$ cat src/rtl/pla_pkg.sv
// rtl/pla_pkg.sv - shared types and helpers for the PLA cube evaluator
package pla_pkg;

   localparam int MAX_IN  = 32;
   localparam int MAX_OUT = 16;

   typedef enum logic [1:0] {
      IDLE = 2'd0,
      SCAN = 2'd1,
      DONE = 2'd2
   } state_t;

   typedef struct packed {
      logic [MAX_IN-1:0]  care;
      logic [MAX_IN-1:0]  val;
      logic [MAX_OUT-1:0] out;
   } cube_t;

   function automatic logic cube_match(input logic [MAX_IN-1:0] x,
                                       input logic [MAX_IN-1:0] care,
                                       input logic [MAX_IN-1:0] val);
      return ((x ^ val) & care) == '0;
   endfunction

   function automatic int addr_w(input int depth);
      return (depth > 1) ? $clog2(depth) : 1;
   endfunction

   // One extra bit so a count or index equal to the depth does not wrap.
   function automatic int cnt_w(input int depth);
      return addr_w(depth) + 1;
   endfunction

endpackage

$ cat src/rtl/pla_cube_lane.sv
// rtl/pla_cube_lane.sv - one cube comparator gated onto its output mask
module pla_cube_lane
   import pla_pkg::*;
#(
   parameter int N_IN  = 8,
   parameter int N_OUT = 1
) (
   input  logic             i_en,
   input  logic [N_IN-1:0]  i_x,
   input  logic [N_IN-1:0]  i_care,
   input  logic [N_IN-1:0]  i_val,
   input  logic [N_OUT-1:0] i_out,
   output logic [N_OUT-1:0] o_hit
);

   logic w_match;

   assign w_match = i_en && cube_match(MAX_IN'(i_x), MAX_IN'(i_care), MAX_IN'(i_val));
   assign o_hit   = w_match ? i_out : '0;

endmodule

$ cat src/rtl/pla_cube_eval.sv
// rtl/pla_cube_eval.sv - loadable sum-of-products evaluator scanning LANES cubes per cycle
module pla_cube_eval
   import pla_pkg::*;
#(
   parameter int N_IN       = 8,
   parameter int N_OUT      = 1,
   parameter int DEPTH      = 64,
   parameter int LANES      = 1,
   parameter int EARLY_EXIT = 1
) (
   input  logic                     clk,
   input  logic                     rst,
   input  logic                     cfg_we,
   input  logic [$clog2(DEPTH)-1:0] cfg_addr,
   input  logic [N_IN-1:0]          cfg_care,
   input  logic [N_IN-1:0]          cfg_val,
   input  logic [N_OUT-1:0]         cfg_out,
   input  logic                     cfg_nact_we,
   input  logic [$clog2(DEPTH):0]   cfg_nact,
   output logic                     cfg_err,
   input  logic                     in_valid,
   output logic                     in_ready,
   input  logic [N_IN-1:0]          in_x,
   output logic                     out_valid,
   input  logic                     out_ready,
   output logic [N_OUT-1:0]         out_y,
   output logic                     busy
);

   localparam int AW = addr_w(DEPTH);
   localparam int CW = cnt_w(DEPTH);
   localparam logic [CW-1:0] C_DEPTH = CW'(DEPTH);
   localparam logic [CW-1:0] C_LANES = CW'(LANES);

   state_t            r_state, w_state_nxt;
   logic [CW-1:0]     r_nact, r_idx, w_idx_nxt;
   logic [N_OUT-1:0]  r_acc, w_acc_nxt, w_hit_or;
   logic [N_IN-1:0]   r_x;
   logic              r_cfg_err;
   logic [N_IN-1:0]   r_care [DEPTH];
   logic [N_IN-1:0]   r_val  [DEPTH];
   logic [N_OUT-1:0]  r_out  [DEPTH];
   logic [N_OUT-1:0]  w_hit  [LANES];
   logic              w_idle, w_hs, w_cube_wr, w_nact_wr, w_err, w_scan_end;

   assign w_idle    = (r_state == IDLE);
   assign w_hs      = w_idle && in_valid;
   // A cube write racing a handshake is refused so the scan sees a frozen table.
   assign w_cube_wr = cfg_we && w_idle && !w_hs;
   assign w_nact_wr = cfg_nact_we && w_idle && (cfg_nact <= C_DEPTH);
   assign w_err     = (cfg_we && !w_cube_wr) || (cfg_nact_we && !w_nact_wr);

   for (genvar g = 0; g < LANES; g++) begin : g_lane
      logic [CW-1:0] w_lidx;
      assign w_lidx = r_idx + CW'(g);
      pla_cube_lane #(.N_IN(N_IN), .N_OUT(N_OUT)) u_lane (
         .i_en   (w_lidx < r_nact),
         .i_x    (r_x),
         .i_care (r_care[w_lidx[AW-1:0]]),
         .i_val  (r_val[w_lidx[AW-1:0]]),
         .i_out  (r_out[w_lidx[AW-1:0]]),
         .o_hit  (w_hit[g])
      );
   end

   always_comb begin
      w_hit_or = '0;
      for (int l = 0; l < LANES; l++) w_hit_or = w_hit_or | w_hit[l];
   end

   assign w_acc_nxt  = r_acc | w_hit_or;
   assign w_idx_nxt  = r_idx + C_LANES;
   assign w_scan_end = (w_idx_nxt >= r_nact) || ((EARLY_EXIT != 0) && (&w_acc_nxt));

   always_comb begin
      w_state_nxt = r_state;
      case (r_state)
         IDLE:    if (w_hs) w_state_nxt = (r_nact == '0) ? DONE : SCAN;
         SCAN:    if (w_scan_end) w_state_nxt = DONE;
         DONE:    if (out_ready) w_state_nxt = IDLE;
         default: w_state_nxt = IDLE;
      endcase
   end

   always_ff @(posedge clk or posedge rst) begin
      if (rst) begin
         r_state   <= IDLE;
         r_nact    <= '0;
         r_idx     <= '0;
         r_acc     <= '0;
         r_x       <= '0;
         r_cfg_err <= 1'b0;
      end else begin
         r_state   <= w_state_nxt;
         r_cfg_err <= w_err;
         if (w_nact_wr) r_nact <= cfg_nact;
         case (r_state)
            IDLE: if (w_hs) begin
               r_x   <= in_x;
               r_acc <= '0;
               r_idx <= '0;
            end
            SCAN: begin
               r_acc <= w_acc_nxt;
               r_idx <= w_idx_nxt;
            end
            default: ;
         endcase
      end
   end

   // Table contents survive reset; nact=0 makes them unreachable.
   always_ff @(posedge clk) begin
      if (w_cube_wr) begin
         r_care[cfg_addr] <= cfg_care;
         r_val[cfg_addr]  <= cfg_val;
         r_out[cfg_addr]  <= cfg_out;
      end
   end

   assign in_ready  = w_idle;
   assign busy      = !w_idle;
   assign out_valid = (r_state == DONE);
   assign out_y     = r_acc;
   assign cfg_err   = r_cfg_err;

endmodule

$ cat config.mk
export PLATFORM = ihp-sg13g2
export DESIGN_NAME = pla_cube_eval
export DESIGN_NICKNAME = d
export VERILOG_FILES = /design/src/rtl/pla_pkg.sv /design/src/rtl/pla_cube_lane.sv /design/src/rtl/pla_cube_eval.sv
export SDC_FILE = /design/constraint.sdc
export NUM_CORES = 1
export LEC_CHECK = 0
export CAP_MARGIN = 20
export CORE_MARGIN = 25
export CORE_UTILIZATION = 45
export DETAILED_ROUTE_END_ITERATION = 12
export DONT_BUFFER_PORTS = 1
export PLACE_DENSITY = 0.61
export SLEW_MARGIN = 20
export SYNTH_ARGS = -nofsm -noshare
export SYNTH_HDL_FRONTEND = slang
export SYNTH_SLANG_ARGS = --single-unit
$ cat constraint.sdc
create_clock -name clk -period 1.98 [get_ports clk]
set_input_delay 0.198 -clock clk [delete_from_list [all_inputs] [get_ports clk]]
set_output_delay 0.198 -clock clk [all_outputs]
set_load 0.05 [all_outputs]
==> results.txt, run 1 <==
----------------------------------------------------
[Floorplanning]
  Row Count ... 122
  Total die area ... 0.2659 mm^2
  Number of ports placed on the die boundary ... 49
  Die X ... 515.7 um
  Die outline height ... 515.7 um
  Core area ... 0.2145 mm^2
  Starting Density ... 45.49%
  Tapcells ... 0

[STA]
  Slew at the pin closest to its max-slew limit ... 581.5 ps
  Pins over their fanout limit ... 3
  Highest clock rate ... 0.4300 GHz
  Post-route clock period utilization ... 117.5%
  Post-route minimum period ... 2326 ps
  Final setup fails ... 3
  Unrepaired setup endpoints after global routing ... yes
  Final slew viol count ... 0
  Setup total negative slack ... -981.9 ps
  Worst Clk Skew ... 15.25 ps
  Fin Hold WS ... -37.33 ps
  Relative max-transition margin ... 76.81%
  Setup slack of the critical path after layout ... -345.6 ps
  Hold Fails Final Rpt ... 346

[Clock tree]
  Number of buffers on the longest clock path ... 4
  Clock sinks ... 1114
  Max H-tree Level ... 5
  CTS Buf Count ... 189
  CTS tree ... done
  Master cell of the clock root buffer ... buf_16
  Clock edge transition at the registers on the reported setup and hold paths ... 30 ps
  Clock Latency Late Sink ... 420 ps

[Routing]
  Length of routed Metal3 wiring ... 102.6 mm
  Number of nets with antenna violations after routing ... 0
  Number of DRC markers in iteration 0 ... 1454
  Routed length on Metal2 ... 109.1 mm
  Total via count after detailed routing ... 32220
  Total Wirelength ... 216.5 mm
  Drc violations ... 0
  Metal4 Wirelength ... 4.195 mm
  Routed length per placed instance ... 41.42 um
  Pre-antenna DRT Iters ... 5
  Ratio of routed vias to standard cells ... 6.166

[Setup path]
  Crit path arrival time ... 2630 ps
  Data required, critical path ... 2280 ps
  Worst setup slack for register-to-register paths ... -350 ps
  Depth of the worst register-to-register path ... 15
  Nature of the critical path endpoint ... flop
  Critical path class ... reg2reg
  Kind of launch point of the worst setup path ... flop
  Endpoint of the worst register-to-register path ... r_state[0]
  Reg-to-reg critical path startpoint ... r_idx[0]
  Critical path fanouts, max ... 5

[Hold path]
  Class of the tightest hold or removal check ... in2reg
  End point of the worst hold path ... r_out[56]
  Worst Hold Launch ... cfg_out
  Hold-critical path depth ... 1

[Run status]
  Violations in the final reports ... negative hold slack, max-fanout violations, negative setup slack
  Status ... finished, violations left

[Global routing]
  Global route overflow ... 0
  Antenna violations before repair ... 15
  Vias in the first global route ... 34500
  Global routing usage summed across all routing layers ... 10.15%
  Largest net degree at the start of global routing ... 65
  First-pass GRT wire length ... 300.3 mm

[Placed design]
  Placed Cells ... 4825
  Routability-driven placement congestion ratio ... 0.4772
  Placed cell area ... 0.1064 mm^2
  Input/output buffers ... 0
  Final HPWL from detailed placement ... 144.5 mm
  Setup slack at placement ... -745.2 ps

[Layout]
  Signed area change from the synthesized netlist to the final layout ... 21.33%
  Final instance area ... 0.1184 mm^2
  Net count, final ... 5240
  Post-layout util ... 55.20%
  Layout cell share with drive strength beyond 1 ... 11.50%
  Number of non-filler instances in the completed layout ... 5226

[Pwr]
  Worst-case vdd ir drop ... 30.08 mV
  Areal power density over the cells ... 590.0 mW/mm^2
  Leakage ... 6918 nW

[Synthesis]
  Sequential-to-total area share from yosys stat ... 55.93%
  Yosys Warn Count ... 1
  FF+latch count, synth ... 1114
  Area of the mapped netlist ... 0.09758 mm^2
  Distinct cell type count after synthesis ... 40
  Count of mapped cells out of synthesis ... 3543
  Syn_area_per_cell ... 27.54 um^2

[Run]
  Max-cap violations ... 0

----------------------------------------------------
## flip-flops by register name, summed over array words and instances, names as in the netlist
name     cells
r_care     512
r_val      512
r_out       64
r_x          8
r_idx        7
r_nact       7
r_state      2
cfg_err      1
out_y        1
## kinds of logic after synthesis
group / share of synthesized area [%]
AOI/OAI and AO/OA: 1.687
and+or+nand+nor: 3.516
muxes: 32.26
xor gates and xnor gates: 0.2677
buffers and inverters: 6.335
other: 0.007437
DFF: 55.93
## power breakdown
part	internal, mW	total, mW	switching (mW)
clock	14.8	22.2	7.31
combinational	8.21	13.3	5.06
sequential	33.5	34.4	0.916
total	56.6	69.9	13.3
## cells in the mapped netlist
cell,n,area share (%)
a21oi_1,25,0.23
dfrbpq_1,1114,56
buf_1,150,1.1
a21oi_2,1,0.015
or3_1,8,0.10
buf_8,65,1.6
nor2_2,9,0.10
nor2b_2,3,0.039
nand2_2,2,0.022
nor2_1,104,0.77
xor2_1,13,0.19
nand4_1,4,0.045
inv_4,3,0.033
nand3_1,37,0.34
a221oi_1,18,0.27
mux2_2,5,0.10
and2_1,15,0.14
xnor2_1,5,0.074
buf_2,31,0.29
mux2_1,1171,22
nand2b_2,1,0.015
or2_1,13,0.12
a21o_1,9,0.12
nand2_1,62,0.46
inv_2,1,0.0074
nand2b_1,56,0.52
nor2b_1,18,0.17
or4_1,4,0.059
o21ai_1,74,0.69
nor3_1,18,0.17
inv_1,20,0.11
buf_16,29,1.3
tiehi,1,0.0074
mux4_1,266,10
nand3b_1,9,0.12
nor4_1,10,0.11
nor4_2,7,0.16
a22oi_1,33,0.37
and3_1,4,0.052
buf_4,125,1.9
## final cells by class
type / count / area, um^2
Fill cell: 10590 / 96100
Sequential cell: 1114 / 54580
Multi-Input combinational cell: 2004 / 36980
Timing Repair Buffer: 775 / 9529
Clock buffer: 202 / 9163
Tie cell: 1088 / 7896
Inverter: 24 / 148.8
Antenna cell: 19 / 103.4
## timing repair
item | 4_1_cts | 5_1_grt
cloned | 0 | 0
gates resized for setup | 52 | 61
hold buffers | 67 | 9
setup buffers | 15 | 13
endpoints found under the hold margin | 283 | 8
endpoints found under the setup margin | 113 | 461
pin swaps | 23 | 19
## critical path, stage by stage, from the launching register on
cell and delay (ps):
dfrbpq_2 210, buf_1 80, buf_4 120, buf_4 130, buf_4 120, mux4_1 230
mux2_1 130, and2_1 90, o21ai_1 240, a221oi_1 140, xnor2_1 120, a21oi_2 80
nor4_2 140, buf_2 140, a221oi_1 110, or2_1 120
## layer usage
metal | part of all wire, % | track usage [%] | up-vias
Metal2 | 50 | 23.28 | 15230
Metal3 | 47 | 17.75 | 574
Metal5 | 0.26 | 0 | -
Metal4 | 1.9 | 0.03412 | 78
Metal1 | - | - | 16340
## through the flow
stage               hold WS (ps)  power (mW)
CTS                        1.528       69.58
global route              -2.951       71.56
global placement           306.6       46.98
floorplan                  280.3       44.37
finish                    -37.33       69.85
detailed placement         307.3       47.05
## placed cells by master (no fill, tap or decap), types with 13 or more instances in the layout
cell type      count
nor2_2            32
dfrbpq_1        1111
buf_16           223
and2_1            14
nand2b_1          53
a221oi_1          18
nor3_1            16
mux4_1           266
buf_2            125
buf_8            102
nor2_1            81
tiehi           1088
a22oi_1           33
o21ai_1           74
nor2b_1           17
inv_1             20
a21oi_1           23
nand2_1           58
buf_1            379
dlygate4sd3_1     76
buf_4             72
xor2_1            13
nand3_1           37
antennanp         19
mux2_1          1166
## how the worst max path moves through the flow
stage                     from       endpoint
global route          r_idx[0]     r_state[0]
CTS                   r_idx[1]     r_state[0]
detailed placement    r_idx[0]     r_state[0]
floorplan           r_state[1]  r_care[57][0]
finish                r_idx[0]     r_state[0]
global placement      r_idx[0]     r_state[0]
Power figures use the tool's default switching activity.
==> inputs of run 2 (changes only) <==
SETUP_SLACK_MARGIN = 0.5   (was unset)
==> run 2 against run 1 <==
The run still ends with negative hold slack, max-fanout violations, negative setup slack unresolved. Worst setup slack improved by 5.5 ps. Hold slack got worse by 6.2 ps. Die area did not move. Via count rose by 2.2%. Critical path depth fell by 1. Global-route usage rose by 0.056 points. Total power rose by 0.29%. Flip-flop and latch count did not move. Critical path type unchanged.
==> results.txt, run 2 (synthesis results as in run 1) <==
----------------------------------------------------
[Run status]
  Status ... finished, violations left
  Violations in the final reports ... negative hold slack, max-fanout violations, negative setup slack

[Global routing]
  Global routing usage summed across all routing layers ... 10.21%
  First-pass GRT wire length ... 301.0 mm
  Vias in the first global route ... 34220
  Antenna violations before repair ... 18
  Largest net degree at the start of global routing ... 62
  Global route overflow ... 0

[Floorplanning]
  Total die area ... 0.2659 mm^2
  Die X ... 515.7 um
  Core area ... 0.2145 mm^2
  Row Count ... 122
  Die outline height ... 515.7 um
  Tapcells ... 0
  Number of ports placed on the die boundary ... 49
  Starting Density ... 45.49%

[STA]
  Post-route minimum period ... 2320 ps
  Slew at the pin closest to its max-slew limit ... 533.1 ps
  Post-route clock period utilization ... 117.2%
  Setup total negative slack ... -946.0 ps
  Relative max-transition margin ... 78.74%
  Unrepaired setup endpoints after global routing ... yes
  Pins over their fanout limit ... 1
  Highest clock rate ... 0.4310 GHz
  Final setup fails ... 3
  Fin Hold WS ... -43.56 ps
  Setup slack of the critical path after layout ... -340.1 ps
  Hold Fails Final Rpt ... 142
  Worst Clk Skew ... 16.50 ps
  Final slew viol count ... 0

[Clock tree]
  CTS Buf Count ... 189
  Master cell of the clock root buffer ... buf_16
  CTS tree ... done
  Clock Latency Late Sink ... 420 ps
  Number of buffers on the longest clock path ... 4
  Max H-tree Level ... 5
  Clock edge transition at the registers on the reported setup and hold paths ... 30 ps
  Clock sinks ... 1114

[Routing]
  Pre-antenna DRT Iters ... 5
  Routed length on Metal2 ... 110.3 mm
  Total Wirelength ... 223.7 mm
  Number of DRC markers in iteration 0 ... 1666
  Drc violations ... 0
  Length of routed Metal3 wiring ... 106.4 mm
  Total via count after detailed routing ... 32940
  Number of nets with antenna violations after routing ... 0
  Routed length per placed instance ... 40.73 um
  Ratio of routed vias to standard cells ... 5.997
  Metal4 Wirelength ... 6.045 mm

[Placed design]
  Input/output buffers ... 0
  Final HPWL from detailed placement ... 142.6 mm
  Placed Cells ... 4710
  Setup slack at placement ... -369.2 ps
  Routability-driven placement congestion ratio ... 0.4916

[Setup path]
  CP max stage delay ... 240 ps
  Cell breakdown of the critical path ... buf_8 > buf_1 > buf_8 > buf_1 > mux4_1 > mux2_1 > nor2_1 > nor4_2 > nor2b_1 > o21ai_1 > nand2_1 > nor4_2 > a221oi_1 > or2_1
  Data required, critical path ... 2290 ps
  Crit path arrival time ... 2630 ps
  Category of cells accounting for the largest share of critical-path delay ... simple AND/OR/NAND/NOR gates
  Kind of launch point of the worst setup path ... flop
  Critical path class ... reg2reg
  Max stage delay cell, worst path ... mux4_1
  Critical path fanouts, max ... 8
  Critical path buffer and inverter count ... 4
  Depth of the worst register-to-register path ... 14
  Nature of the critical path endpoint ... flop
  Cell depth of the worst setup path ... 14

[Layout]
  Most frequent standard cell in the layout excluding fill and tap cells ... mux2_1
  Layout cell share with drive strength beyond 1 ... 15.06%
  Signed area change from the synthesized netlist to the final layout ... 27.81%
  Net count, final ... 5359
  Most frequent cells in the layout ... mux2_1 (1169), dfrbpq_1 (1110), tiehi (1088)
  Biggest registers after layout ... r_care x512, r_val x512, r_out x64
  Number of non-filler instances in the completed layout ... 5493

[Run]
  Max-cap violations ... 0

[Hold path]
  Class of the tightest hold or removal check ... in2reg
  Hold-critical path depth ... 1

[Pwr]
  Leakage ... 6698 nW
  Areal power density over the cells ... 561.7 mW/mm^2
  Worst-case vdd ir drop ... 10.33 mV
  Total power draw ... 70.05 mW

----------------------------------------------------
-- run 2: timing repair --
action                                  4_1_cts  5_1_grt
resized for setup                           217      251
setup buffers                               131      106
pin swaps                                    53       52
hold buffers                                 61        3
endpoints found under the hold margin       504        6
endpoints found under the setup margin     1041     1068
-- run 2: layout make-up --
class / instances / area, um^2
Fill cell: 10140 / 89770
Antenna cell: 167 / 909.0
Multi-Input combinational cell: 2004 / 37180
Inverter: 24 / 157.9
Sequential cell: 1114 / 54580
Tie cell: 1088 / 7896
Clock buffer: 202 / 9163
Timing Repair Buffer: 894 / 14840
-- run 2: path summary, 6_finish.rpt --
| path | endpoint | start | slack (ps) |
|---|---|---|---|
| worst max-delay path | r_state[0] | r_idx[1] | -340 |
| worst min-delay path | r_care[63][0] | cfg_care[0] | -40 |
| worst max register to register | r_state[0] | r_idx[1] | -340 |
| worst min register to register | r_val[26][1] | r_val[26][1] | 310 |
| max in group asynchronous | r_idx[5] | rst | 940 |
| min in group asynchronous | r_x[3] | rst | 400 |
-- run 2: metrics by stage --
| stage | area [um^2] | utilization [%] |
|---|---|---|
| floorplan | 108000 | - |
| global placement | 106000 | 49.40 |
| detailed placement | 106000 | 49.40 |
| CTS | 119400 | 55.65 |
| global route | 124600 | 58.09 |
| finish | 124700 | 58.15 |
-- run 2: per-layer routing --
metal	up-vias	part of all wire [%]	track usage (%)
Metal1	16790	-	-
Metal2	15420	49	22.82
Metal3	659	48	18.07
Metal4	65	2.7	0.2249
Metal5	-	0.43	0.09004
-- run 2: report_power, final --
part / internal [mW] / switching, mW / total [mW]
clock: 14.8 / 7.26 / 22.1
combinational: 8.33 / 5.16 / 13.5
sequential: 33.5 / 0.948 / 34.5
==> inputs of run 3 (changes only) <==
HOLD_SLACK_MARGIN = 0.05   (was unset)
==> run 3 against run 2 <==
The run still ends with negative hold slack, max-fanout violations, negative setup slack unresolved. First-iteration DRC count rose by 3.7%. Register-to-register slack improved by 20 ps. Sequential power barely moved. Clock skew fell by 1.2 ps. Die area did not move. Largest cell class unchanged. Highest routed layer unchanged.
==> results.txt, run 3 (synthesis results as in run 1) <==
----------------------------------------------------
[Hold path]
  Class of the tightest hold or removal check ... in2reg

[Setup path]
  Critical path fanouts, max ... 7
  Category of cells accounting for the largest share of critical-path delay ... buffers and inverters
  Kind of launch point of the worst setup path ... flop
  Critical path class ... reg2reg
  Data required, critical path ... 2290 ps
  Crit path arrival time ... 2610 ps
  CP max stage delay ... 240 ps
  Cell breakdown of the critical path ... buf_16 > buf_1 > buf_8 > buf_8 > mux4_1 > mux4_1 > xor2_1 > a22oi_1 > buf_4 > a221oi_1 > buf_2 > nor4_2 > a221oi_1 > or2_1
  Max stage delay cell, worst path ... mux4_1
  Nature of the critical path endpoint ... flop
  Critical path buffer and inverter count ... 6

[STA]
  Final setup fails ... 3
  Final slew viol count ... 0
  Setup total negative slack ... -880.6 ps
  Fin Hold WS ... -24.06 ps
  Hold Fails Final Rpt ... 62
  Slew at the pin closest to its max-slew limit ... 504.3 ps
  Worst Clk Skew ... 15.25 ps
  Post-route clock period utilization ... 116.2%
  Relative max-transition margin ... 79.89%
  Highest clock rate ... 0.4348 GHz
  Unrepaired setup endpoints after global routing ... yes
  Setup slack of the critical path after layout ... -319.8 ps
  Pins over their fanout limit ... 1
  Post-route minimum period ... 2300 ps

[Routing]
  Pre-antenna DRT Iters ... 5
  Number of nets with antenna violations after routing ... 0
  Drc violations ... 0
  Number of DRC markers in iteration 0 ... 1727
  Routed length on Metal2 ... 109.2 mm
  Metal4 Wirelength ... 7.070 mm
  Total via count after detailed routing ... 32830
  Total Wirelength ... 222.0 mm
  Ratio of routed vias to standard cells ... 6.082
  Length of routed Metal3 wiring ... 104.8 mm
  Routed length per placed instance ... 41.13 um

[Floorplanning]
  Core area ... 0.2145 mm^2
  Die outline height ... 515.7 um
  Die X ... 515.7 um
  Starting Density ... 45.49%
  Tapcells ... 0
  Total die area ... 0.2659 mm^2
  Number of ports placed on the die boundary ... 49
  Row Count ... 122

[Layout]
  Biggest registers after layout ... r_care x512, r_val x512, r_out x64
  Fill cells ... 10180
  Layout cell share with drive strength beyond 1 ... 15.02%
  Most frequent cells in the layout ... mux2_1 (1169), dfrbpq_1 (1110), tiehi (1088)
  Most frequent standard cell in the layout excluding fill and tap cells ... mux2_1
  Number of non-filler instances in the completed layout ... 5398
  Net count, final ... 5406
  Signed area change from the synthesized netlist to the final layout ... 27.30%

[Run status]
  Violations in the final reports ... negative hold slack, max-fanout violations, negative setup slack
  Status ... finished, violations left

[Clock tree]
  Number of buffers on the longest clock path ... 4
  Clock Latency Late Sink ... 420 ps
  CTS tree ... done
  Clock sinks ... 1114
  Clock edge transition at the registers on the reported setup and hold paths ... 30 ps
  Max H-tree Level ... 5
  Master cell of the clock root buffer ... buf_16
  CTS Buf Count ... 189

[Global routing]
  Global route overflow ... 0
  Antenna violations before repair ... 21
  First-pass GRT wire length ... 298.4 mm
  Largest net degree at the start of global routing ... 65
  Global routing usage summed across all routing layers ... 10.09%
  Vias in the first global route ... 34150

[Placed design]
  Final HPWL from detailed placement ... 142.6 mm
  Placed Cells ... 4710
  Routability-driven placement congestion ratio ... 0.4916
  Input/output buffers ... 0
  Setup slack at placement ... -369.2 ps

[Pwr]
  Areal power density over the cells ... 564.2 mW/mm^2
  Total power draw ... 70.09 mW
  Worst-case vdd ir drop ... 10.35 mV
  Leakage ... 6733 nW

[Run]
  Max-cap violations ... 0

----------------------------------------------------
-- run 3: cell count changes in the layout (fill, tap and decap cells not counted) --
| cell | before | now |
|---|---|---|
| antennanp | 167 | 25 |
| dlygate4sd3_1 | 64 | 56 |
| buf_4 | 57 | 56 |
| buf_16 | 301 | 300 |
| buf_1 | 361 | 410 |
| a21oi_1 | 21 | 22 |
| buf_8 | 208 | 211 |
| a21oi_2 | 5 | 4 |
| buf_2 | 105 | 110 |
-- run 3: worst paths after layout --
check | cells past startpoint | start | slack [ps] | end
min in group asynchronous | 2 | rst | 400 | r_x[3]
setup / recovery | 14 | r_idx[1] | -320 | r_state[0]
hold / removal | 1 | cfg_care[7] | -20 | r_care[27][7]
max in group asynchronous | 4 | rst | 920 | r_idx[5]
hold reg to reg | 1 | r_care[0][7] | 310 | r_care[0][7]
setup reg to reg | 14 | r_idx[1] | -320 | r_state[0]
-- run 3: power by group --
group          switching (mW)  internal (mW)  total [mW]
Combinational            5.21           8.35        13.6
Sequential              0.942           33.5        34.5
Clock                    7.24           14.8        22.1
-- run 3: worst register-to-register path: cells and delay by family, from the launching register on --
| kind | cells | stage delay (ps) |
|---|---|---|
| flip-flops | 1 | 210 |
| AO/OA/AOI/OAI | 3 | 430 |
| AND/OR/NAND/NOR | 2 | 330 |
| multiplexers | 2 | 460 |
| buffers and inverters | 6 | 640 |
| XOR/XNOR | 1 | 100 |
-- run 3: per-layer routing --
layer | track usage, % | vias up | part of all wire, %
Metal5 | 0.09004 | - | 0.42
Metal1 | - | 16740 | -
Metal2 | 22.61 | 15260 | 49
Metal3 | 17.84 | 774 | 47
Metal4 | 0.2280 | 60 | 3.2
-- run 3: through the flow --
| stage | util [%] | area (um^2) |
|---|---|---|
| 2_1_floorplan | - | 108000 |
| 3_5_place_dp | 49.40 | 106000 |
| 3_3_place_gp | 49.40 | 106000 |
| 4_1_cts | 55.61 | 119300 |
| 6_report | 57.92 | 124200 |
| 5_1_grt | 57.88 | 124100 |
-- run 3: layout make-up --
| type | count | area, um^2 | share of cell area (%) |
|---|---|---|---|
| Tie cell | 1088 | 7896 | 6.356 |
| Inverter | 24 | 157.9 | 0.1271 |
| Clock buffer | 202 | 9163 | 7.376 |
| Sequential cell | 1114 | 54580 | 43.94 |
| Antenna cell | 25 | 136.1 | 0.1095 |
| Timing Repair Buffer | 941 | 15120 | 12.17 |
| Multi-Input combinational cell | 2004 | 37170 | 29.92 |
-- run 3: what timing repair did --
action,4_1_cts,5_1_grt
gates resized for setup,217,256
hold buffers,56,0
pin swaps,53,52
setup endpoints to repair,1041,1068
setup buffers,131,104
endpoints found under the hold margin,773,0
